The PDK used here is IHP SG13G2 with a modified .lib file: the timing, capacitance and power values were changed, while the .lef, .gds and wire RC files are unchanged. All results below are for the modified .lib, and differ from what the original PDK gives.

### src/rtl/fetch_stage_pkg.sv
// Shared types and constants for the instruction-fetch stage.
package fetch_stage_pkg;

    localparam int unsigned MAX_LENGTH = 32;
    localparam logic [MAX_LENGTH-1:0] DEFAULT_NOP_INSTR = 32'h0000_0000;

    // IF/ID pipeline payload: valid bit plus PC, PC+4 and instruction word.
    typedef struct packed {
        logic                  valid;
        logic [MAX_LENGTH-1:0] pc;
        logic [MAX_LENGTH-1:0] pc_plus4;
        logic [MAX_LENGTH-1:0] instr;
    } if_id_t;

    typedef enum logic [1:0] {
        FetchReq    = 2'd0,
        FetchHold   = 2'd1,
        FetchSquash = 2'd2
    } fetch_state_e;

    // Sequential PC step; wraps modulo 2^32.
    function automatic logic [MAX_LENGTH-1:0] pc_inc(input logic [MAX_LENGTH-1:0] pc);
        return pc + 32'd4;
    endfunction

    // Instructions are word aligned, so the two low address bits are dropped.
    function automatic logic [MAX_LENGTH-1:0] align_word(input logic [MAX_LENGTH-1:0] addr);
        return addr & 32'hFFFF_FFFC;
    endfunction

endpackage

### src/rtl/fetch_stage_if_id_register.sv
// IF/ID pipeline register: payload plus valid bit with load/flush/hold controls.
module if_id_register import fetch_stage_pkg::*; #(
    parameter logic [MAX_LENGTH-1:0] NOP_INSTR = DEFAULT_NOP_INSTR
) (
    input  logic   clk,
    input  logic   rst,
    input  logic   load,
    input  logic   flush,
    input  if_id_t d,
    output if_id_t q
);

    if_id_t nop_entry;

    assign nop_entry = '{valid: 1'b0, pc: '0, pc_plus4: '0, instr: NOP_INSTR};

    // Reset and flush both return to the bubble; flush beats load; otherwise hold.
    always_ff @(posedge clk) begin
        if (!rst || flush) begin
            q <= nop_entry;
        end else if (load) begin
            q <= d;
        end
    end

endmodule

### src/rtl/fetch_stage.sv
// Instruction-fetch stage: PC, single-outstanding imem handshake, skid buffer
// for frozen responses and branch redirect with wrong-path squash.
module fetch_stage import fetch_stage_pkg::*; #(
    parameter logic [MAX_LENGTH-1:0] RESET_PC  = 32'h0000_0000,
    parameter logic [MAX_LENGTH-1:0] NOP_INSTR = 32'h0000_0000
) (
    input  logic                  clk,
    input  logic                  rst,
    input  logic                  hazard_detected,
    input  logic                  branch_taken,
    input  logic [MAX_LENGTH-1:0] branch_target,
    output logic                  imem_req,
    output logic [MAX_LENGTH-1:0] imem_addr,
    input  logic                  imem_ack,
    input  logic [MAX_LENGTH-1:0] imem_rdata,
    output logic                  id_valid,
    output logic [MAX_LENGTH-1:0] id_pc,
    output logic [MAX_LENGTH-1:0] id_pc_plus4,
    output logic [MAX_LENGTH-1:0] id_instruction
);

    fetch_state_e          state_q, state_d;
    logic [MAX_LENGTH-1:0] pc_q, pc_d;
    logic [MAX_LENGTH-1:0] redirect_q, redirect_d;
    logic [MAX_LENGTH-1:0] skid_instr_q, skid_instr_d;
    logic [MAX_LENGTH-1:0] skid_pc_q, skid_pc_d;
    logic                  skid_valid_q, skid_valid_d;
    logic                  req_en_q;
    logic                  ack_accept;
    logic                  outstanding;
    logic                  ifid_load, ifid_flush;
    if_id_t                ifid_d, ifid_q;

    // req_en_q keeps the request low for the reset cycle so a stale ack is ignored.
    assign imem_req    = ((state_q == FetchReq) && req_en_q) || (state_q == FetchSquash);
    assign imem_addr   = pc_q;
    assign ack_accept  = imem_req && imem_ack;
    assign outstanding = imem_req && !imem_ack;

    // Next-state, PC, skid and IF/ID control; branch redirect overrides everything.
    always_comb begin
        state_d      = state_q;
        pc_d         = pc_q;
        redirect_d   = redirect_q;
        skid_instr_d = skid_instr_q;
        skid_pc_d    = skid_pc_q;
        skid_valid_d = skid_valid_q;
        ifid_load    = 1'b0;
        ifid_flush   = 1'b0;
        ifid_d       = '{valid: 1'b1, pc: pc_q, pc_plus4: pc_inc(pc_q), instr: imem_rdata};

        if (branch_taken) begin
            ifid_flush   = 1'b1;
            skid_valid_d = 1'b0;
            skid_instr_d = NOP_INSTR;
            skid_pc_d    = '0;
            if (outstanding) begin
                // Keep the old address on the bus until the wrong-path ack drains.
                redirect_d = align_word(branch_target);
                state_d    = FetchSquash;
            end else begin
                pc_d    = align_word(branch_target);
                state_d = FetchReq;
            end
        end else begin
            unique case (state_q)
                FetchReq: begin
                    if (ack_accept) begin
                        pc_d = pc_inc(pc_q);
                        if (hazard_detected) begin
                            skid_instr_d = imem_rdata;
                            skid_pc_d    = pc_q;
                            skid_valid_d = 1'b1;
                            state_d      = FetchHold;
                        end else begin
                            ifid_load = 1'b1;
                        end
                    end else if (!hazard_detected) begin
                        // No new word this cycle: insert a bubble.
                        ifid_flush = 1'b1;
                    end
                end
                FetchHold: begin
                    if (!hazard_detected) begin
                        ifid_load    = 1'b1;
                        ifid_d       = '{valid: skid_valid_q, pc: skid_pc_q,
                                         pc_plus4: pc_inc(skid_pc_q), instr: skid_instr_q};
                        skid_valid_d = 1'b0;
                        state_d      = FetchReq;
                    end
                end
                FetchSquash: begin
                    ifid_flush = 1'b1;
                    if (imem_ack) begin
                        pc_d    = redirect_q;
                        state_d = FetchReq;
                    end
                end
                default: begin
                    state_d = FetchReq;
                end
            endcase
        end
    end

    // State, PC, redirect and skid registers with synchronous active-low reset.
    always_ff @(posedge clk) begin
        if (!rst) begin
            state_q      <= FetchReq;
            pc_q         <= RESET_PC;
            redirect_q   <= RESET_PC;
            skid_instr_q <= NOP_INSTR;
            skid_pc_q    <= '0;
            skid_valid_q <= 1'b0;
            req_en_q     <= 1'b0;
        end else begin
            state_q      <= state_d;
            pc_q         <= pc_d;
            redirect_q   <= redirect_d;
            skid_instr_q <= skid_instr_d;
            skid_pc_q    <= skid_pc_d;
            skid_valid_q <= skid_valid_d;
            req_en_q     <= 1'b1;
        end
    end

    if_id_register #(
        .NOP_INSTR (NOP_INSTR)
    ) u_if_id_register (
        .clk   (clk),
        .rst   (rst),
        .load  (ifid_load),
        .flush (ifid_flush),
        .d     (ifid_d),
        .q     (ifid_q)
    );

    assign id_valid       = ifid_q.valid;
    assign id_pc          = ifid_q.pc;
    assign id_pc_plus4    = ifid_q.pc_plus4;
    assign id_instruction = ifid_q.instr;

endmodule
### config.mk
export PLATFORM = ihp-sg13g2
export DESIGN_NAME = fetch_stage
export DESIGN_NICKNAME = d
export VERILOG_FILES = /design/src/rtl/fetch_stage_pkg.sv /design/src/rtl/fetch_stage_if_id_register.sv /design/src/rtl/fetch_stage.sv
export SDC_FILE = /design/constraint.sdc
export NUM_CORES = 1
export LEC_CHECK = 0
export BUFFER_PORTS_ARGS = -buffer_cell sg13g2_buf_2
export CAP_MARGIN = 20
export CORE_UTILIZATION = 43
export CTS_CLUSTER_SIZE = 6
export DETAILED_ROUTE_END_ITERATION = 7
export LIB_FILES = /design/modified/sg13g2_stdcell_typ_1p20V_25C.lib
export PLACE_DENSITY = 0.66
export SLEW_MARGIN = 10
export SYNTH_ARGS = -nofsm -noshare
export SYNTH_HDL_FRONTEND = slang
export SYNTH_SLANG_ARGS = --single-unit
### constraint.sdc
create_clock -name clk -period 1.06 [get_ports clk]
set_input_delay 0.053 -clock clk [delete_from_list [all_inputs] [get_ports clk]]
set_output_delay 0.053 -clock clk [all_outputs]
set_load 0.02 [all_outputs]
### ihp-sg13g2_excerpts/config.mk
# Some lines of ihp-sg13g2/config.mk
# A value set with ?= is a default, which the design's own settings replace.
export DONT_USE_CELLS += \
sg13g2_lgcp_1 \
sg13g2_sighold \
sg13g2_slgcp_1 \
sg13g2_dfrbp_2
export IO_PLACER_V ?= Metal2
export IO_PLACER_H ?= Metal3
export MIN_ROUTING_LAYER    ?= Metal2
export MAX_ROUTING_LAYER    ?= Metal5
### ihp-sg13g2_excerpts/tech.lef
# Some lines of ihp-sg13g2/lef/sg13g2_tech.lef
LAYER Metal2
  TYPE ROUTING ;
  DIRECTION VERTICAL ;
  PITCH 0.48 ;
  WIDTH 0.20 ;
END Metal2
LAYER Metal3
  TYPE ROUTING ;
  DIRECTION HORIZONTAL ;
  PITCH 0.42 ;
  WIDTH 0.20 ;
END Metal3
LAYER Metal4
  TYPE ROUTING ;
  DIRECTION VERTICAL ;
  PITCH 0.48 ;
  WIDTH 0.20 ;
END Metal4
LAYER Metal5
  TYPE ROUTING ;
  DIRECTION HORIZONTAL ;
  PITCH 0.42 ;
  WIDTH 0.20 ;
END Metal5
# Some lines of ihp-sg13g2/lef/sg13g2_stdcell.lef
SITE CoreSite
  CLASS CORE ;
  SIZE 0.48 BY 3.78 ;
END CoreSite
### ihp-sg13g2_excerpts/setRC.tcl
# Some lines of ihp-sg13g2/setRC.tcl
# kohm/um and pF/um, for estimates until the routed wires are extracted.
set_layer_rc -layer Metal2 -resistance 2.53519E-03 -capacitance 1.69121E-04
set_layer_rc -layer Metal3 -resistance 1.54329E-03 -capacitance 1.82832E-04
set_layer_rc -layer Metal4 -resistance 6.31424E-04 -capacitance 1.66454E-04
set_layer_rc -layer Metal5 -resistance 6.84051E-04 -capacitance 8.57431E-05
set_wire_rc -signal -resistance 2.07259E-03 -capacitance 1.73072E-04
set_wire_rc -clock -resistance 2.48603E-03 -capacitance 1.44812E-04
### ihp-sg13g2_excerpts/modified/cells.lib
/* modified .lib: these are not the original PDK's values */
/* Excerpt of the modified library that the flow read. Cells: for some kinds of gate, the type with
   the most total area after synthesis of run 1. Some cells of the worst setup path after layout of
   run 1 are included. Delay tables are given for some arcs of that path, cut to the rows and
   columns near its slews and loads. Where several tables fit an arc's edges, the slowest sets its
   delay; tables that set no delay on this path are left out. The other tables are samples, cut to
   their first index points. Everything else is left out. */
/* /design/modified/sg13g2_stdcell_typ_1p20V_25C.lib (modified) */
library (sg13g2_stdcell_typ_1p20V_25C) {
  delay_model : table_lookup;
  capacitive_load_unit (1,pf);
  leakage_power_unit : "1pW";
  time_unit : "1ns";
  voltage_unit : "1V";
  input_threshold_pct_fall : 50;
  input_threshold_pct_rise : 50;
  nom_voltage : 1.2;
  output_threshold_pct_fall : 50;
  output_threshold_pct_rise : 50;
  slew_lower_threshold_pct_fall : 20;
  slew_lower_threshold_pct_rise : 20;
  slew_upper_threshold_pct_fall : 80;
  slew_upper_threshold_pct_rise : 80;
  power_lut_template (POWER_7x7ds1) {
    variable_1 : input_transition_time;
    variable_2 : total_output_net_capacitance;
  }
  lu_table_template (TIMING_DELAY_7x7ds1) {
    variable_1 : input_net_transition;
    variable_2 : total_output_net_capacitance;
  }
  power_lut_template (passive_POWER_7x1ds1) {
    variable_1 : input_transition_time;
  }
  cell (sg13g2_a21oi_1) {
    area : 9.072;
    cell_leakage_power : 198.045;
    pin (Y) {
      direction : "output";
      function : "!((A1*A2)+B1)";
      max_capacitance : 0.3;
      internal_power () {
        related_pin : "B1";
        rise_power (POWER_7x7ds1) {
          index_1 ("0.0186, 0.0966, 0.174");
          index_2 ("0.001, 0.0234, 0.039");
          values ( \
            "0.00284417, 0.00341164, 0.00335929", \
            "0.00276878, 0.00309601, 0.00315693", \
            "0.00296408, 0.00299893, 0.00307439" \
          );
        }
      }
    }
    pin (A1) {
      direction : "input";
      capacitance : 0.00310434;
    }
    pin (A2) {
      direction : "input";
      capacitance : 0.00314097;
    }
    pin (B1) {
      direction : "input";
      capacitance : 0.00296464;
    }
  }
  cell (sg13g2_a221oi_1) {
    area : 14.5152;
    pin (Y) {
      direction : "output";
      function : "!((A1*A2)+(B1*B2)+C1)";
      max_capacitance : 0.3;
      timing () {
        related_pin : "A1";
        timing_sense : negative_unate;
        timing_type : combinational;
        when : "(A2 * B1 * !B2 * !C1)";
        cell_rise (TIMING_DELAY_7x7ds1) {
          index_1 ("0.0186, 0.0966, 0.174");
          index_2 ("0.001, 0.0234, 0.039");
          values ( \
            "0.0918394, 0.264321, 0.382632", \
            "0.116218, 0.290508, 0.409113", \
            "0.133137, 0.310248, 0.429105" \
          );
        }
      }
    }
    pin (A1) {
      direction : "input";
      capacitance : 0.00305555;
    }
    pin (A2) {
      direction : "input";
      capacitance : 0.00309254;
    }
    pin (B1) {
      direction : "input";
      capacitance : 0.00301227;
    }
    pin (B2) {
      direction : "input";
      capacitance : 0.00311121;
    }
    pin (C1) {
      direction : "input";
      capacitance : 0.00294158;
    }
  }
  cell (sg13g2_and2_1) {
    area : 9.072;
    cell_leakage_power : 162.38;
    pin (X) {
      direction : "output";
      function : "(A*B)";
      max_capacitance : 0.3;
    }
    pin (A) {
      direction : "input";
      capacitance : 0.00244086;
    }
    pin (B) {
      direction : "input";
      capacitance : 0.00243468;
    }
  }
  cell (sg13g2_and4_1) {
    area : 14.5152;
    pin (X) {
      direction : "output";
      function : "(A*B*C*D)";
      max_capacitance : 0.3;
      timing () {
        related_pin : "A";
        timing_sense : positive_unate;
        timing_type : combinational;
        cell_rise (TIMING_DELAY_7x7ds1) {
          index_1 ("0.0186, 0.0966");
          index_2 ("0.001, 0.0234");
          values ( \
            "0.0955777, 0.165186", \
            "0.120842, 0.191027" \
          );
        }
      }
    }
    pin (A) {
      direction : "input";
      capacitance : 0.00227498;
    }
    pin (B) {
      direction : "input";
      capacitance : 0.00239596;
    }
    pin (C) {
      direction : "input";
      capacitance : 0.00239154;
    }
    pin (D) {
      direction : "input";
      capacitance : 0.00239918;
    }
  }
  cell (sg13g2_buf_1) {
    area : 7.2576;
    cell_leakage_power : 161.063;
    pin (X) {
      direction : "output";
      function : "A";
      max_capacitance : 0.3;
    }
    pin (A) {
      direction : "input";
      capacitance : 0.00221812;
    }
  }
  cell (sg13g2_buf_8) {
    area : 23.5872;
    pin (X) {
      direction : "output";
      function : "A";
      max_capacitance : 2.4;
      timing () {
        related_pin : "A";
        timing_sense : positive_unate;
        timing_type : combinational;
        cell_rise (TIMING_DELAY_7x7ds1) {
          index_1 ("0.0186, 0.0966");
          index_2 ("0.001, 0.1872");
          values ( \
            "0.0564291, 0.129998", \
            "0.0946153, 0.169372" \
          );
        }
      }
    }
    pin (A) {
      direction : "input";
      capacitance : 0.00839446;
    }
  }
  cell (sg13g2_dfrbpq_1) {
    area : 48.9888;
    cell_leakage_power : 837.246;
    pin (Q) {
      direction : "output";
      function : "IQ";
      max_capacitance : 0.3;
    }
    pin (CLK) {
      direction : "input";
      capacitance : 0.00213265;
      internal_power () {
        rise_power (passive_POWER_7x1ds1) {
          index_1 ("0.0186, 0.0966, 0.174");
          values ( \
            "0.0104945, 0.0101275, 0.0101526" \
          );
        }
      }
    }
    pin (D) {
      direction : "input";
      capacitance : 0.00109311;
    }
    pin (RESET_B) {
      direction : "input";
      capacitance : 0.00391673;
    }
    ff (IQ,IQN) {
      clear : "RESET_B'";
      clocked_on : "CLK";
      next_state : "D";
    }
  }
  cell (sg13g2_dfrbpq_2) {
    area : 50.8032;
    pin (Q) {
      direction : "output";
      function : "IQ";
      max_capacitance : 0.6;
      timing () {
        related_pin : "CLK";
        timing_sense : non_unate;
        timing_type : rising_edge;
        cell_rise (TIMING_DELAY_7x7ds1) {
          index_1 ("0.0186, 0.0966");
          index_2 ("0.001, 0.0468");
          values ( \
            "0.128959, 0.184219", \
            "0.157872, 0.213124" \
          );
        }
      }
    }
    pin (CLK) {
      direction : "input";
      capacitance : 0.00213988;
    }
    pin (D) {
      direction : "input";
      capacitance : 0.00109593;
    }
    pin (RESET_B) {
      direction : "input";
      capacitance : 0.00395065;
    }
    ff (IQ,IQN) {
      clear : "RESET_B'";
      clocked_on : "CLK";
      next_state : "D";
    }
  }
  cell (sg13g2_inv_1) {
    area : 5.4432;
    cell_leakage_power : 102.695;
    pin (Y) {
      direction : "output";
      function : "!(A)";
      max_capacitance : 0.3;
      timing () {
        related_pin : "A";
        timing_sense : negative_unate;
        timing_type : combinational;
        cell_rise (TIMING_DELAY_7x7ds1) {
          index_1 ("0.0186, 0.0966");
          index_2 ("0.001, 0.0234, 0.039");
          values ( \
            "0.0183026, 0.0755582, 0.114042", \
            "0.0354517, 0.113367, 0.153384" \
          );
        }
      }
    }
    pin (A) {
      direction : "input";
      capacitance : 0.00295347;
    }
  }
  cell (sg13g2_mux2_1) {
    area : 18.144;
    cell_leakage_power : 285.753;
    pin (X) {
      direction : "output";
      function : "(!S*A0)+(S*A1)";
      max_capacitance : 0.3;
      timing () {
        related_pin : "A0";
        timing_sense : positive_unate;
        timing_type : combinational;
        cell_rise (TIMING_DELAY_7x7ds1) {
          index_1 ("0.0186, 0.0966, 0.174");
          index_2 ("0.001, 0.0234, 0.039");
          values ( \
            "0.0521009, 0.0986729, 0.127947", \
            "0.0755211, 0.122313, 0.15165", \
            "0.0914583, 0.138839, 0.16827" \
          );
        }
      }
    }
    pin (A0) {
      direction : "input";
      capacitance : 0.00216883;
    }
    pin (A1) {
      direction : "input";
      capacitance : 0.00225;
    }
    pin (S) {
      direction : "input";
      capacitance : 0.00393924;
    }
  }
  cell (sg13g2_nand2_1) {
    area : 7.2576;
    cell_leakage_power : 155.179;
    pin (Y) {
      direction : "output";
      function : "!(A*B)";
      max_capacitance : 0.3;
      timing () {
        related_pin : "A";
        timing_sense : negative_unate;
        timing_type : combinational;
        cell_rise (TIMING_DELAY_7x7ds1) {
          index_1 ("0.0186, 0.0966");
          index_2 ("0.001, 0.0234");
          values ( \
            "0.0193103, 0.0738313", \
            "0.0371498, 0.110086" \
          );
        }
      }
      internal_power () {
        related_pin : "B";
        rise_power (POWER_7x7ds1) {
          index_1 ("0.0186, 0.0966");
          index_2 ("0.001, 0.0234");
          values ( \
            "0.00209078, 0.00224892", \
            "0.00192727, 0.00210301" \
          );
        }
      }
    }
    pin (A) {
      direction : "input";
      capacitance : 0.00288593;
    }
    pin (B) {
      direction : "input";
      capacitance : 0.00297812;
    }
  }
  cell (sg13g2_nor2_1) {
    area : 7.2576;
    cell_leakage_power : 141.799;
    pin (Y) {
      direction : "output";
      function : "!(A+B)";
      max_capacitance : 0.3;
      timing () {
        related_pin : "A";
        timing_sense : negative_unate;
        timing_type : combinational;
        cell_rise (TIMING_DELAY_7x7ds1) {
          index_1 ("0.0186, 0.0966, 0.174");
          index_2 ("0.001, 0.0234");
          values ( \
            "0.04027, 0.166", \
            "0.0629862, 0.195878", \
            "0.0753293, 0.221948" \
          );
        }
      }
    }
    pin (A) {
      direction : "input";
      capacitance : 0.00218929;
    }
    pin (B) {
      direction : "input";
      capacitance : 0.00210172;
    }
  }
  cell (sg13g2_o21ai_1) {
    area : 9.072;
    cell_leakage_power : 173.497;
    pin (Y) {
      direction : "output";
      function : "!((A1+A2)*B1)";
      max_capacitance : 0.3;
      timing () {
        related_pin : "A2";
        timing_sense : negative_unate;
        timing_type : combinational;
        cell_fall (TIMING_DELAY_7x7ds1) {
          index_1 ("0.0186, 0.0966");
          index_2 ("0.001, 0.0234");
          values ( \
            "0.0412885, 0.140357", \
            "0.0656939, 0.177178" \
          );
        }
      }
    }
    pin (A1) {
      direction : "input";
      capacitance : 0.00323669;
    }
    pin (A2) {
      direction : "input";
      capacitance : 0.00320698;
    }
    pin (B1) {
      direction : "input";
      capacitance : 0.00308124;
    }
  }
  cell (sg13g2_or2_1) {
    area : 9.072;
    cell_leakage_power : 183.832;
    pin (X) {
      direction : "output";
      function : "(A+B)";
      max_capacitance : 0.3;
      timing () {
        related_pin : "A";
        timing_sense : positive_unate;
        timing_type : combinational;
        cell_rise (TIMING_DELAY_7x7ds1) {
          index_1 ("0.0186, 0.0966");
          index_2 ("0.001, 0.0234");
          values ( \
            "0.0450934, 0.0978728", \
            "0.0748243, 0.128022" \
          );
        }
      }
    }
    pin (A) {
      direction : "input";
      capacitance : 0.00229594;
    }
    pin (B) {
      direction : "input";
      capacitance : 0.00213632;
    }
  }
  cell (sg13g2_tiehi) {
    area : 7.2576;
    cell_leakage_power : 92.3251;
    pin (L_HI) {
      direction : "output";
      function : "1";
    }
  }
  cell (sg13g2_xnor2_1) {
    area : 14.5152;
    cell_leakage_power : 185.029;
    pin (Y) {
      direction : "output";
      function : "!(A^B)";
      max_capacitance : 0.3;
      timing () {
        related_pin : "A";
        timing_sense : non_unate;
        timing_type : combinational;
        cell_rise (TIMING_DELAY_7x7ds1) {
          index_1 ("0.0186, 0.0966");
          index_2 ("0.001, 0.0234");
          values ( \
            "0.0505884, 0.173366", \
            "0.0762022, 0.203282" \
          );
        }
      }
    }
    pin (A) {
      direction : "input";
      capacitance : 0.00432878;
    }
    pin (B) {
      direction : "input";
      capacitance : 0.003918;
    }
  }
}
# results with the modified .lib
# After elaboration in Yosys (flattened, before gate mapping)
# Cells that the tools add are included.
# word_totals
output_inout_bits	130
wordCells	67
register_bits	227
in_bits	69
# op_classes
mux	27
add_sub_neg	2
eq_ne	10
n_reduce_logical	16
bitwise_logic	1
# ops
op	count
$mux W97	3
$mux W32	4
$add A32 B3 Y32 const B	2
$pmux W32 S2	1
$mux W2	6
$ne A3 B3 Y1 const B	4
$reduce_and A4 Y1	3
$mux W1	9
$ne A2 B2 Y1 const B	4
$pmux W1 S2	3
$pmux W2 S3	1
$logic_and A1 B1 Y1	3
$reduce_and A3 Y1	1
$reduce_bool A3 Y1	1
$eq A2 B1 Y1 const B	1
$eq A2 B2 Y1 const B	1
$logic_not A1 Y1	2
$logic_not A2 Y1	1
$logic_or A1 B1 Y1	2
$reduce_and A2 Y1	1
$reduce_bool A2 Y1	1
$reduce_or A2 Y1	1
$not A1 Y1	1

# Logic depth before layout (Yosys ltp)
# Gate-level depths: netlist of run 1.
# logic_depth
word_depth	8
ltp_mapped	9
mapped_depth_nobuf	5

# By module
# From an unflattened synthesis of run 1, not the netlist that was laid out.
# hier_totals
hier_cells	1487
hier_area_um2	23515.8
# modules_own_cells
module	seq_area_each_um2	instances	area_per_inst_um2	cells_per_inst
fetch_stage	6172.6	1	15655.8	1065
if_id_register	4751.9	1	7860.0	422

# Least setup slack after synthesis of run 1
# Ideal clock, no wire load.
# synth_path
path_kind	register to register
from	reg pc_q[4], in the netlist imem_addr[4]
to	reg u_if_id_register.q[57] in the netlist's numbering
stages_incl_launch_ff	9
arrival_time_ns	1.060
t_required_ns	0.957
n_path_buf	3
slack_ns	-0.102
setup_ns	0.103
synth_period_minus_slack_ns	1.162
path_cell_list	dfrbpq_1 buf_8 and4_1 buf_8 and4_1 buf_2 nand4_1 xor2_1 a221oi_1
# synth_between
elab_chain_cells	4
# synth_rtl
element	line	rtl
start, declared	fetch_stage.sv:23	logic [MAX_LENGTH-1:0] pc_q, pc_d;
start signal, assigned	fetch_stage.sv:118	pc_q <= pc_d;
$add A32 B3 Y32 *	fetch_stage_pkg.sv:23	return pc + 32'd4;
$mux W97	fetch_stage.sv:84	if (!hazard_detected) begin
$mux W97	fetch_stage.sv:66	unique case (state_q)
$mux W97 *	fetch_stage.sv:52	if (branch_taken) begin
end signal, assigned	fetch_stage_if_id_register.sv:20	q <= nop_entry;
end, declared	fetch_stage_if_id_register.sv:10	output if_id_t q
# Mark *: on every way between the ends. The rest lies on a longest branch, timed or not.
# A chain may end at the register's enable or synchronous reset.

# Worst setup path in the final report of run 1
# layout_path
from	reg pc_q[2], in the netlist imem_addr[2]
to	reg pc_q[24], in the netlist imem_addr[24]
# layout_between
elab_chain_cells	4
# layout_rtl
element	line	rtl
$add A32 B3 Y32	fetch_stage_pkg.sv:23	
$mux W32	fetch_stage.sv:68	if (ack_accept) begin
$pmux W32 S2	fetch_stage.sv:66	
$mux W32	fetch_stage.sv:52	
# Every way passes these cells. The select of a mux whose other input is x is not followed.

# The excerpt's cells in the synthesized netlist of run 1
# synth_cells_by_type
cell	count	total_area_um2
dfrbpq_1	219	10728.5
nand2_1	210	1524.1
a21oi_1	149	1351.7
mux2_1	70	1270.1
nor2_1	155	1124.9
buf_1	97	704.0
o21ai_1	71	644.1
a221oi_1	31	450.0
xnor2_1	29	420.9
buf_8	12	283.0
and2_1	24	217.7
and4_1	13	188.7
inv_1	33	179.6
or2_1	5	45.4
tiehi	1	7.3
other types (20)	354	3597.2
total	1473	22737.3

# Worst setup path after layout of run 1, arc by arc
# With extracted wires. A load is pins plus wire; the timer also models wire resistance, so a delay can differ from the table's value at that load.
# layout_path_start
path_kind	register to register
launch_clock_arrival_ns	0.3112
# layout_path_arcs
cell	arc	edges	wire_delay_in_ns	in_slew_ns	fanout	output_load_pF	cell_delay_ns	out_arrival_ns
dfrbpq_2	CLK to Q	rise to rise	0.0000	0.0234	2	0.0088	0.1401	0.4513
and4_2	D to X	rise to rise	0.0001	0.0251	6	0.0446	0.2212	0.6726
and4_2	A to X	rise to rise	0.0014	0.1073	5	0.0245	0.1925	0.8666
buf_8	A to X	rise to rise	0.0002	0.0696	6	0.0343	0.0945	0.9613
and4_1	A to X	rise to rise	0.0006	0.0320	2	0.0165	0.1481	1.1100
o21ai_1	A2 to Y	rise to fall	0.0004	0.0755	1	0.0060	0.0831	1.1935
a221oi_1	A1 to Y	fall to rise	0.0001	0.0574	1	0.0024	0.1147	1.3083
# layout_capture
arrival_time_ns	1.3083
t_required_ns	1.2623
slack_ns	-0.0459

# results with the modified .lib
==> results.md, run 1 <==
- Status: complete, but fails checks
- Failing checks: negative setup slack
- Switch Pwr: 0.00379 W
- Clk pwr share: 46.7%
- DP Worst Slack: -0.0912 ns
- R2R depth: 6
- Cell Int Power: 0.0212 W
- Fin area: 31,000 um2
- DIE HEIGHT: 265 um
- Worst slew pin tran: 0.314 ns
- Initial antenna violation count: 0
- Port Buffers: 190
- Crit path capture: imem_addr[24]$_SDFFE_PN0P_
- Lkg Pwr: 2390 nW
- Drt via density: 5.66
- Tap Count: 0
- Sequential share of the synthesized area: 47.2%
- DIE WIDTH: 265 um
- CP Launch Point: imem_addr[2]$_SDFFE_PN0P_
- Critical path's slowest cell: and4_2
- 1st-iter DRT viols: 566
- CP peak stage delay: 0.22 ns
- Worst path required time: 1.26 ns
- Initial Utilization: 43.7%
- Gr usage total: 10.2%
- First-pass DRT Iterations: 5
- H-tree depth: 3
- CP Capture Type: register
- GRT overflow: 0
- Cell Chain, Critical Path: and4_2 -> and4_2 -> buf_8 -> and4_1 -> o21ai_1 -> a221oi_1
- Netlist cell types: 35
- Final Hold Viols: 0
- Sink Count: 219
- Metal3 routed WL: 25.3 mm
- Die area: 70,200 um2
- WP buf/inv: 1
- Slew Limit Headroom: 87.5%
- First-pass GRT wire length: 83.9 mm
- Share of cells above drive strength 1: 20.4%
- Setup violations, final: 16
- HP Class: input port to register
- Drt total wl: 56.2 mm
- CTS tree: done
- Crit path DAT: 1.31 ns
- Worst-Skew Late Latency: 0.31 ns
- DP HPWL: 43.6 mm
- Reg2reg start: imem_addr[2]$_SDFFE_PN0P_
- Post-synth top flop: dfrbpq_1
- Clock Path Buffers: 3
- Critical Path Stages: 6
- Syn-to-layout area delta: 36.5%
- Syn. warnings: 1
- # diodes: 0
- MaxCap Viol Count: 0
- Vias in the first global route: 12,300
- Wl on Metal2: 28.7 mm
- Combinational share of power: 9.2%
- Cell area after synthesis: 22,700 um2
- Reg-to-reg slack, setup: -0.05 ns
- Per-cell routed wire length: 26.4 um
- Metal4 wire length: 2.18 mm
- Fmax: 904 MHz
- Peak supply drop: 26.6 mV
- Minimum clock period: 1.11 ns
- Placement row count: 60
- Final period util: 104%
- Pin count of the biggest net entering global routing: 9
- Area after DPL: 26,900 um2
- Core area: 52,000 um2
- Remaining DRCs: 0
- CP top delay family: simple AND/OR/NAND/NOR gates
- IO Pins: 199
- CP Class: register to register
- Worst setup margin: -0.0459 ns
- Final Slew Violations: 0
- Pins over their fanout limit: 0
- RSZ-0062 raised after global routing: true
- Skew final: 0.0146 ns
- Antenna viol nets, final: 0
- Net Sw Frac: 15.2%
- Synth Area per Inst: 15.4 um2
- Most used cell, CP: and4_2
- Clk root buf: buf_8
- Total CTS buffers: 46
- Worst-path clk slew: 0.02 ns
- Vias: 12,100
- Max FO, Critical Path: 6
- Reg power frac: 44.1%
- Routability-driven placement congestion ratio: 0.516
- Gate Count Post-Synth: 1,473
- Nets: 2,193
- Post-synthesis register bit count: 219
- Pwr dens: 804 nW/um2
- Startpoint types: register
- Critical R2R Capture: imem_addr[24]$_SDFFE_PN0P_
repair_timing:
item / in CTS / in global routing
hold buffers: 64 / 0
setup buffers: 15 / 26
gates resized for setup: 24 / 115
endpoints found under the setup margin: 88 / 195
pin swaps: 16 / 56
hold endpoints to repair: 115 / 0
final cells by class:
| class | count | area [um2] |
|---|---|---|
| Multi-Input combinational cell | 1039 | 10400 |
| Clock buffer | 56 | 2080 |
| Timing Repair Buffer | 559 | 5970 |
| Clock inverter | 1 | 7.26 |
| Fill cell | 2761 | 21000 |
| Sequential cell | 219 | 10800 |
| Inverter | 34 | 191 |
| Tie cell | 225 | 1630 |
through the flow:
step                hold slack, ns  setup TNS (ns)  utilization (%)  total power (W)  cells
floorplan                   0.0778          -0.223                -           0.0122   1696
global placement             0.208           -1.49             51.6           0.0129   1975
detailed placement           0.210           -2.32             51.6           0.0130   1975
CTS                         0.0486               0             58.0           0.0249   2111
global route                0.0869           -2.00             59.6           0.0256   2133
finish                      0.0821          -0.361             59.6           0.0249   2133
placed cells by master, fill, tap and decap left out, types with 22 or more instances in the layout:
master         Yosys  routed
a221oi_1          31      31
xnor2_1           29      29
inv_1             33      33
and2_1            24      22
buf_8             12      46
dlygate4sd3_1      0      63
mux2_1            70      70
nand4_1           31      31
tiehi              1     219
buf_16             0      42
buf_1             97     188
buf_2             60     246
nand2_1          210     201
dfrbpq_1         219     204
nor3_1            89      80
nand3_1           40      40
nor2_1           155     151
nand2b_1          39      39
a21oi_1          149     145
o21ai_1           71      71
buf_4             10      29
flip-flops by register name, indices dropped and copies added (netlist names):
name                count
u_if_id_register.q     93
skid_instr_q           32
imem_addr              30
redirect_q             30
skid_pc_q              30
state_q                 2
req_en_q                1
skid_valid_q            1
power groups by stage:
stage	Clock (W)	Sequential, W	Combinational, W
detailed placement	0	0.0111	0.00191
finish	0.0117	0.0110	0.00229
global placement	0	0.0111	0.00189
floorplan	0	0.0111	0.00112
CTS	0.0117	0.0110	0.00214
global route	0.0121	0.0110	0.00248
cells by family (layout without fill, tap and decap cells):
| group | after synthesis | in the layout | share of synthesized area (%) |
|---|---|---|---|
| compound gates | 280 | 280 | 12.2 |
| xor+xnor | 44 | 44 | 2.81 |
| buf+inv | 213 | 650 | 8.20 |
| flops | 219 | 219 | 47.2 |
| mux | 71 | 71 | 5.67 |
| other cells | 2 | 225 | 0.0638 |
| simple gates | 644 | 644 | 23.8 |
how the worst min path moves through the flow:
stage / startpoint / end / slack, ns / cells past startpoint
finish: hazard_detected / skid_valid_q$_SDFFE_PP0P_ / 0.08 / 4
global route: rst / req_en_q$_DFF_P_ / 0.09 / 2
CTS: hazard_detected / skid_valid_q$_SDFFE_PP0P_ / 0.05 / 4
detailed placement: branch_target[12] / redirect_q[12]$_SDFFE_PN0P_ / 0.21 / 3
global placement: imem_rdata[25] / skid_instr_q[25]$_SDFFE_PP0P_ / 0.21 / 3
floorplan: rst / req_en_q$_DFF_P_ / 0.08 / 0
routing by layer:
layer | global-route usage, % | share of wire, %
Metal3 | 16.8 | 45
Metal2 | 24.4 | 51
Metal5 | 0 | 0.037
Metal4 | 0.448 | 3.9
worst min-delay path: stages:
cell,delay (ns)
buf_2,0.10
nor3_1,0.05
nand2b_1,0.07
a21oi_1,0.06
synthesized netlist by cell type, types with 6 or more instances:
master	n	area [um2]
dfrbpq_1	219	10700
nor4_1	13	142
buf_8	12	283
nor3_1	89	807
buf_4	10	145
o21ai_1	71	644
buf_1	97	704
nand2b_1	39	354
and4_1	13	189
nor2_1	155	1120
a21o_1	9	114
xnor2_1	29	421
a221oi_1	31	450
nor2b_1	6	54.4
and2_1	24	218
nand3_1	40	363
inv_1	33	180
nand2_1	210	1520
buf_2	60	544
a22oi_1	19	206
and3_1	9	114
mux2_1	70	1270
xor2_1	15	218
nand4_1	31	337
a21oi_1	149	1350
No activity file was read; power rests on OpenSTA's default activity.
==> run 2: changes to the inputs <==
Settings changed: MAX_ROUTING_LAYER from default to Metal4.
# results with the modified .lib
==> results.md, run 2 (synthesis results as in run 1) <==
- CP Class: register to register
- Clock Path Buffers: 3
- Max reg flops: 93
- Share of cells above drive strength 1: 20.4%
- Max FO, Critical Path: 7
- Vias: 12,000
- Total CTS buffers: 46
- Core area: 52,000 um2
- Hold path startpoint: hazard_detected
- Cell Chain, Critical Path: buf_8 -> and4_2 -> buf_2 -> nand4_1 -> o21ai_1 -> buf_1 -> a221oi_1
- GRT overflow: 0
- IO Pins: 199
- Register Area: 10,800 um2
- Fmax: 908 MHz
- Pins over their fanout limit: 0
- Reg-to-reg slack, setup: -0.04 ns
- H-tree depth: 3
- Most frequent cells in the layout: 247 x buf_2, 219 x tiehi, 204 x dfrbpq_1, 201 x nand2_1, 188 x buf_1
- Syn-to-layout area delta: 36.3%
- Worst slew pin tran: 0.318 ns
- HP Class: input port to register
- Commonest non-fill, non-tap cell in the layout: buf_2
- Initial antenna violation count: 0
- Final period util: 104%
- Hold endpoint: skid_valid_q$_SDFFE_PP0P_
- Worst-path clk slew: 0.02 ns
- Setup violations, final: 12
- CP peak stage delay: 0.22 ns
- Pin count of the biggest net entering global routing: 9
- Status: complete, but fails checks
- Remaining DRCs: 0
- Antenna viol nets, final: 0
- DP HPWL: 43.6 mm
- Drt total wl: 56.3 mm
- Per-cell routed wire length: 26.4 um
- Layout Utilization: 59.6%
- Final Slew Violations: 0
- MaxCap Viol Count: 0
- Tap Count: 0
- Worst-Skew Late Latency: 0.31 ns
- CTS tree: done
- DIE HEIGHT: 265 um
- Drt via density: 5.64
- Nets: 2,193
- Critical path's slowest cell: o21ai_1
- RSZ-0062 raised after global routing: true
- Die area: 70,200 um2
- Vias in the first global route: 12,400
- Footprint of the multi-input gates: 10,400 um2
- Final Hold Viols: 0
- Gr usage total: 14.1%
- Placement row count: 60
- Routability-driven placement congestion ratio: 0.644
- First-pass GRT wire length: 84.1 mm
- Crit path DAT: 1.31 ns
- Biggest regs: u_if_id_register.q x93, skid_instr_q x32
- CP Capture Type: register
- DIE WIDTH: 265 um
- Reg2reg start: imem_addr[15]$_SDFFE_PN0P_
- Worst setup margin: -0.0410 ns
- First-pass DRT Iterations: 5
- DP Worst Slack: -0.0912 ns
- Startpoint types: register
- Failing checks: negative setup slack
- Min Hold Slack: 0.0823 ns
- Peak supply drop: 26.6 mV
- Lkg Pwr: 2400 nW
- Hold Path Stages: 4
- Port Buffers: 190
- 1st-iter DRT viols: 637
- Minimum clock period: 1.10 ns
- Critical R2R Capture: imem_addr[24]$_SDFFE_PN0P_
- # diodes: 0
- Initial Utilization: 43.7%
- Sink Count: 219
- Fill cell count: 2,763
- Slew Limit Headroom: 87.3%
- R2R depth: 7
- Clk root buf: buf_8
- Pwr dens: 805 nW/um2
- Worst path required time: 1.27 ns
- Skew final: 0.0154 ns
- Most flop-heavy register: u_if_id_register.q
run 2: cell types whose count changed in the layout (fill, tap and decap cells not counted):
cell / previous run / this run
buf_16: 42 / 41
buf_2: 246 / 247
run 2: worst max path at each step:
stage | start | endpoint | slack, ns | cells after the start
final | imem_addr[15]$_SDFFE_PN0P_ | imem_addr[24]$_SDFFE_PN0P_ | -0.04 | 7
after global routing | imem_addr[2]$_SDFFE_PN0P_ | imem_addr[17]$_SDFFE_PN0P_ | -0.11 | 6
after CTS | imem_addr[25]$_SDFFE_PN0P_ | imem_addr[27]$_SDFFE_PN0P_ | 0.0001 | 6
after detailed placement | imem_addr[10]$_SDFFE_PN0P_ | imem_addr[17]$_SDFFE_PN0P_ | -0.09 | 5
after global placement | state_q[1]$_SDFFE_PN0P_ | redirect_q[30]$_SDFFE_PN0P_ | -0.07 | 8
after floorplan | imem_addr[4]$_SDFFE_PN0P_ | imem_addr[17]$_SDFFE_PN0P_ | -0.05 | 8
run 2: stage by stage:
| stage | instances | TNS [ns] | power (W) | area [um2] |
|---|---|---|---|---|
| 6_report | 2133 | -0.280 | 0.0249 | 31000 |
| 3_5_place_dp | 1975 | -2.32 | 0.0130 | 26900 |
| 4_1_cts | 2111 | 0 | 0.0249 | 30200 |
| 3_3_place_gp | 1975 | -1.49 | 0.0129 | 26900 |
| 2_1_floorplan | 1696 | -0.223 | 0.0122 | 24400 |
| 5_1_grt | 2133 | -1.97 | 0.0256 | 31000 |
run 2: area by class of cell:
class	instances	area share [%]
Clock buffer	56	6.70
Tie cell	225	5.27
Timing Repair Buffer	559	19.2
Clock inverter	1	0.0234
Inverter	34	0.615
Multi-Input combinational cell	1039	33.5
Sequential cell	219	34.7
run 2: critical path, delay by kind of cell, from the launching register on:
kind | cells | cell delay [ns]
compound gates | 2 | 0.27
buf+inv | 3 | 0.30
flops | 1 | 0.15
simple gates | 2 | 0.29
run 2: what timing repair did:
action                                 in CTS  in global routing
hold buffers                               64                  0
setup buffers                              15                 26
gates resized for setup                    24                113
setup endpoints to repair                  88                194
endpoints found under the hold margin     115                  0
pin swaps                                  16                 56
run 2: report_power, final:
part	switching, W	internal (W)	total, W
Sequential	0.0000938	0.0109	0.0110
Combinational	0.00107	0.00121	0.00228
Clock	0.00262	0.00904	0.0117
run 2: metal layers:
metal	track usage, %	wire length, um	vias to the layer above
Metal3	16.7	25400	271
Metal2	24.4	28900	5504
Metal4	0.485	2070	0
Metal5	-	0	-
Metal1	-	-	6259
==> run 3: changes to the inputs <==
Settings changed: CORE_MARGIN from default to 20.
# results with the modified .lib
==> results.md, run 3 (synthesis results as in run 1) <==
- Critical R2R Capture: imem_addr[26]$_SDFFE_PN0P_
- Hold endpoint: state_q[0]$_SDFFE_PN0P_
- Vias: 12,100
- Port Buffers: 190
- Skew final: 0.0138 ns
- MaxCap Viol Count: 0
- Vias in the first global route: 12,200
- CP Capture Type: register
- Max FO, Critical Path: 4
- DIE HEIGHT: 270 um
- DIE WIDTH: 270 um
- Nets: 2,209
- Most flop-heavy register: u_if_id_register.q
- Max reg flops: 93
- CP Class: register to register
- # diodes: 0
- Clk root buf: buf_8
- Crit path DAT: 1.34 ns
- Most frequent cells in the layout: 258 x buf_2, 219 x tiehi, 207 x dfrbpq_1, 203 x nand2_1, 195 x buf_1
- Syn-to-layout area delta: 37.0%
- Biggest regs: u_if_id_register.q x93, skid_instr_q x32
- Drt via density: 5.61
- Final Slew Violations: 0
- Fill cell count: 2,746
- Worst path required time: 1.28 ns
- Min Hold Slack: 0.0321 ns
- Total CTS buffers: 46
- DP Worst Slack: -0.0688 ns
- Setup violations, final: 21
- HP Class: input port to register
- Core area: 52,000 um2
- Commonest non-fill, non-tap cell in the layout: buf_2
- Final period util: 106%
- 1st-iter DRT viols: 679
- CP Launch Point: imem_addr[16]$_SDFFE_PN0P_
- Pwr dens: 798 nW/um2
- R2R depth: 8
- Initial antenna violation count: 0
- Minimum clock period: 1.12 ns
- Pins over their fanout limit: 0
- Worst-path clk slew: 0.02 ns
- Peak supply drop: 21.0 mV
- Routability-driven placement congestion ratio: 0.664
- H-tree depth: 3
- GRT overflow: 0
- Drt total wl: 56.0 mm
- Tap Count: 0
- IO Pins: 199
- Reg-to-reg slack, setup: -0.06 ns
- First-pass DRT Iterations: 4
- Lkg Pwr: 2390 nW
- Worst setup margin: -0.0606 ns
- Worst-Skew Late Latency: 0.31 ns
- First-pass GRT wire length: 83.5 mm
- CTS tree: done
- Sink Count: 219
- Clock Path Buffers: 3
- Slew Limit Headroom: 89.2%
- Antenna viol nets, final: 0
- Die area: 72,900 um2
- RSZ-0062 raised after global routing: true
- Worst slew pin tran: 0.271 ns
- Final Hold Viols: 0
- Fmax: 892 MHz
- Startpoint types: register
- Failing checks: negative setup slack
- Status: complete, but fails checks
- Per-cell routed wire length: 26.1 um
- Initial Utilization: 43.7%
- Reg2reg start: imem_addr[16]$_SDFFE_PN0P_
- Placement row count: 60
- Hold path startpoint: hazard_detected
- Remaining DRCs: 0
- Hold Path Stages: 4
- Share of cells above drive strength 1: 20.9%
- Pin count of the biggest net entering global routing: 9
- DP HPWL: 43.8 mm
- Setup TNS: -0.539 ns
- Gr usage total: 13.4%
## run 3: cell count changes in the layout (fill, tap and decap cells not counted), moves of 3 or more
cell / before / now
buf_1: 188 / 195
dfrbpq_2: 15 / 12
nor3_2: 10 / 22
dfrbpq_1: 204 / 207
buf_2: 247 / 258
nor3_1: 80 / 68
## run 3: cell type report
type | count | area [um2] | share of cell area (%)
tie | 225 | 1630 | 5.24
inverter | 34 | 191 | 0.612
clock buffer | 56 | 2080 | 6.67
sequential | 219 | 10800 | 34.5
clock inverter | 1 | 7.26 | 0.0233
timing repair buffer | 575 | 6020 | 19.3
multi-input combinational | 1039 | 10500 | 33.6
## run 3: power by group
group	switching, W	internal (W)
Combinational	0.00105	0.00117
Clock	0.00261	0.00903
Sequential	0.000102	0.0109
## run 3: worst max path at each step
| stage | to | slack, ns | cells past startpoint |
|---|---|---|---|
| 3_3_place_gp | imem_addr[20]$_SDFFE_PN0P_ | -0.04 | 6 |
| 2_1_floorplan | imem_addr[17]$_SDFFE_PN0P_ | -0.05 | 8 |
| 6_report | imem_addr[26]$_SDFFE_PN0P_ | -0.06 | 8 |
| 3_5_place_dp | u_if_id_register.q[83]$_SDFFE_PP0P_ | -0.07 | 6 |
| 4_1_cts | imem_addr[27]$_SDFFE_PN0P_ | -0.03 | 7 |
| 5_1_grt | imem_addr[27]$_SDFFE_PN0P_ | -0.11 | 7 |
## run 3: repair_timing
item / 4_1_cts / 5_1_grt
pin swaps: 12 / 52
gates cloned: 0 / 0
setup endpoints to repair: 87 / 193
setup buffers: 8 / 32
hold buffers: 62 / 0
endpoints found under the hold margin: 114 / 0
resized for setup: 29 / 105
## run 3: worst max-delay path: stages, from the launching register on
cell      delay, ns
dfrbpq_1       0.14
nand4_1        0.11
buf_4          0.11
buf_1          0.07
nor4_2         0.23
buf_1          0.12
nand3_1        0.07
a221oi_1       0.12
nor3_1         0.05
## run 3: stage by stage
step	area [um2]	total power, W	utilization [%]	instances
floorplan	24400	0.0122	-	1696
global placement	27100	0.0129	52.0	1994
detailed placement	27100	0.0130	52.0	1994
CTS	30300	0.0248	58.3	2121
global route	31100	0.0254	59.9	2149
finish	31100	0.0249	59.9	2149
## run 3: metal layers
layer	routed length (um)	vias to the layer above	GRT usage, %
Metal1	-	6311	-
Metal2	28900	5447	23.7
Metal3	25200	293	15.9
Metal4	1920	0	0.0118
Metal5	0	-	-
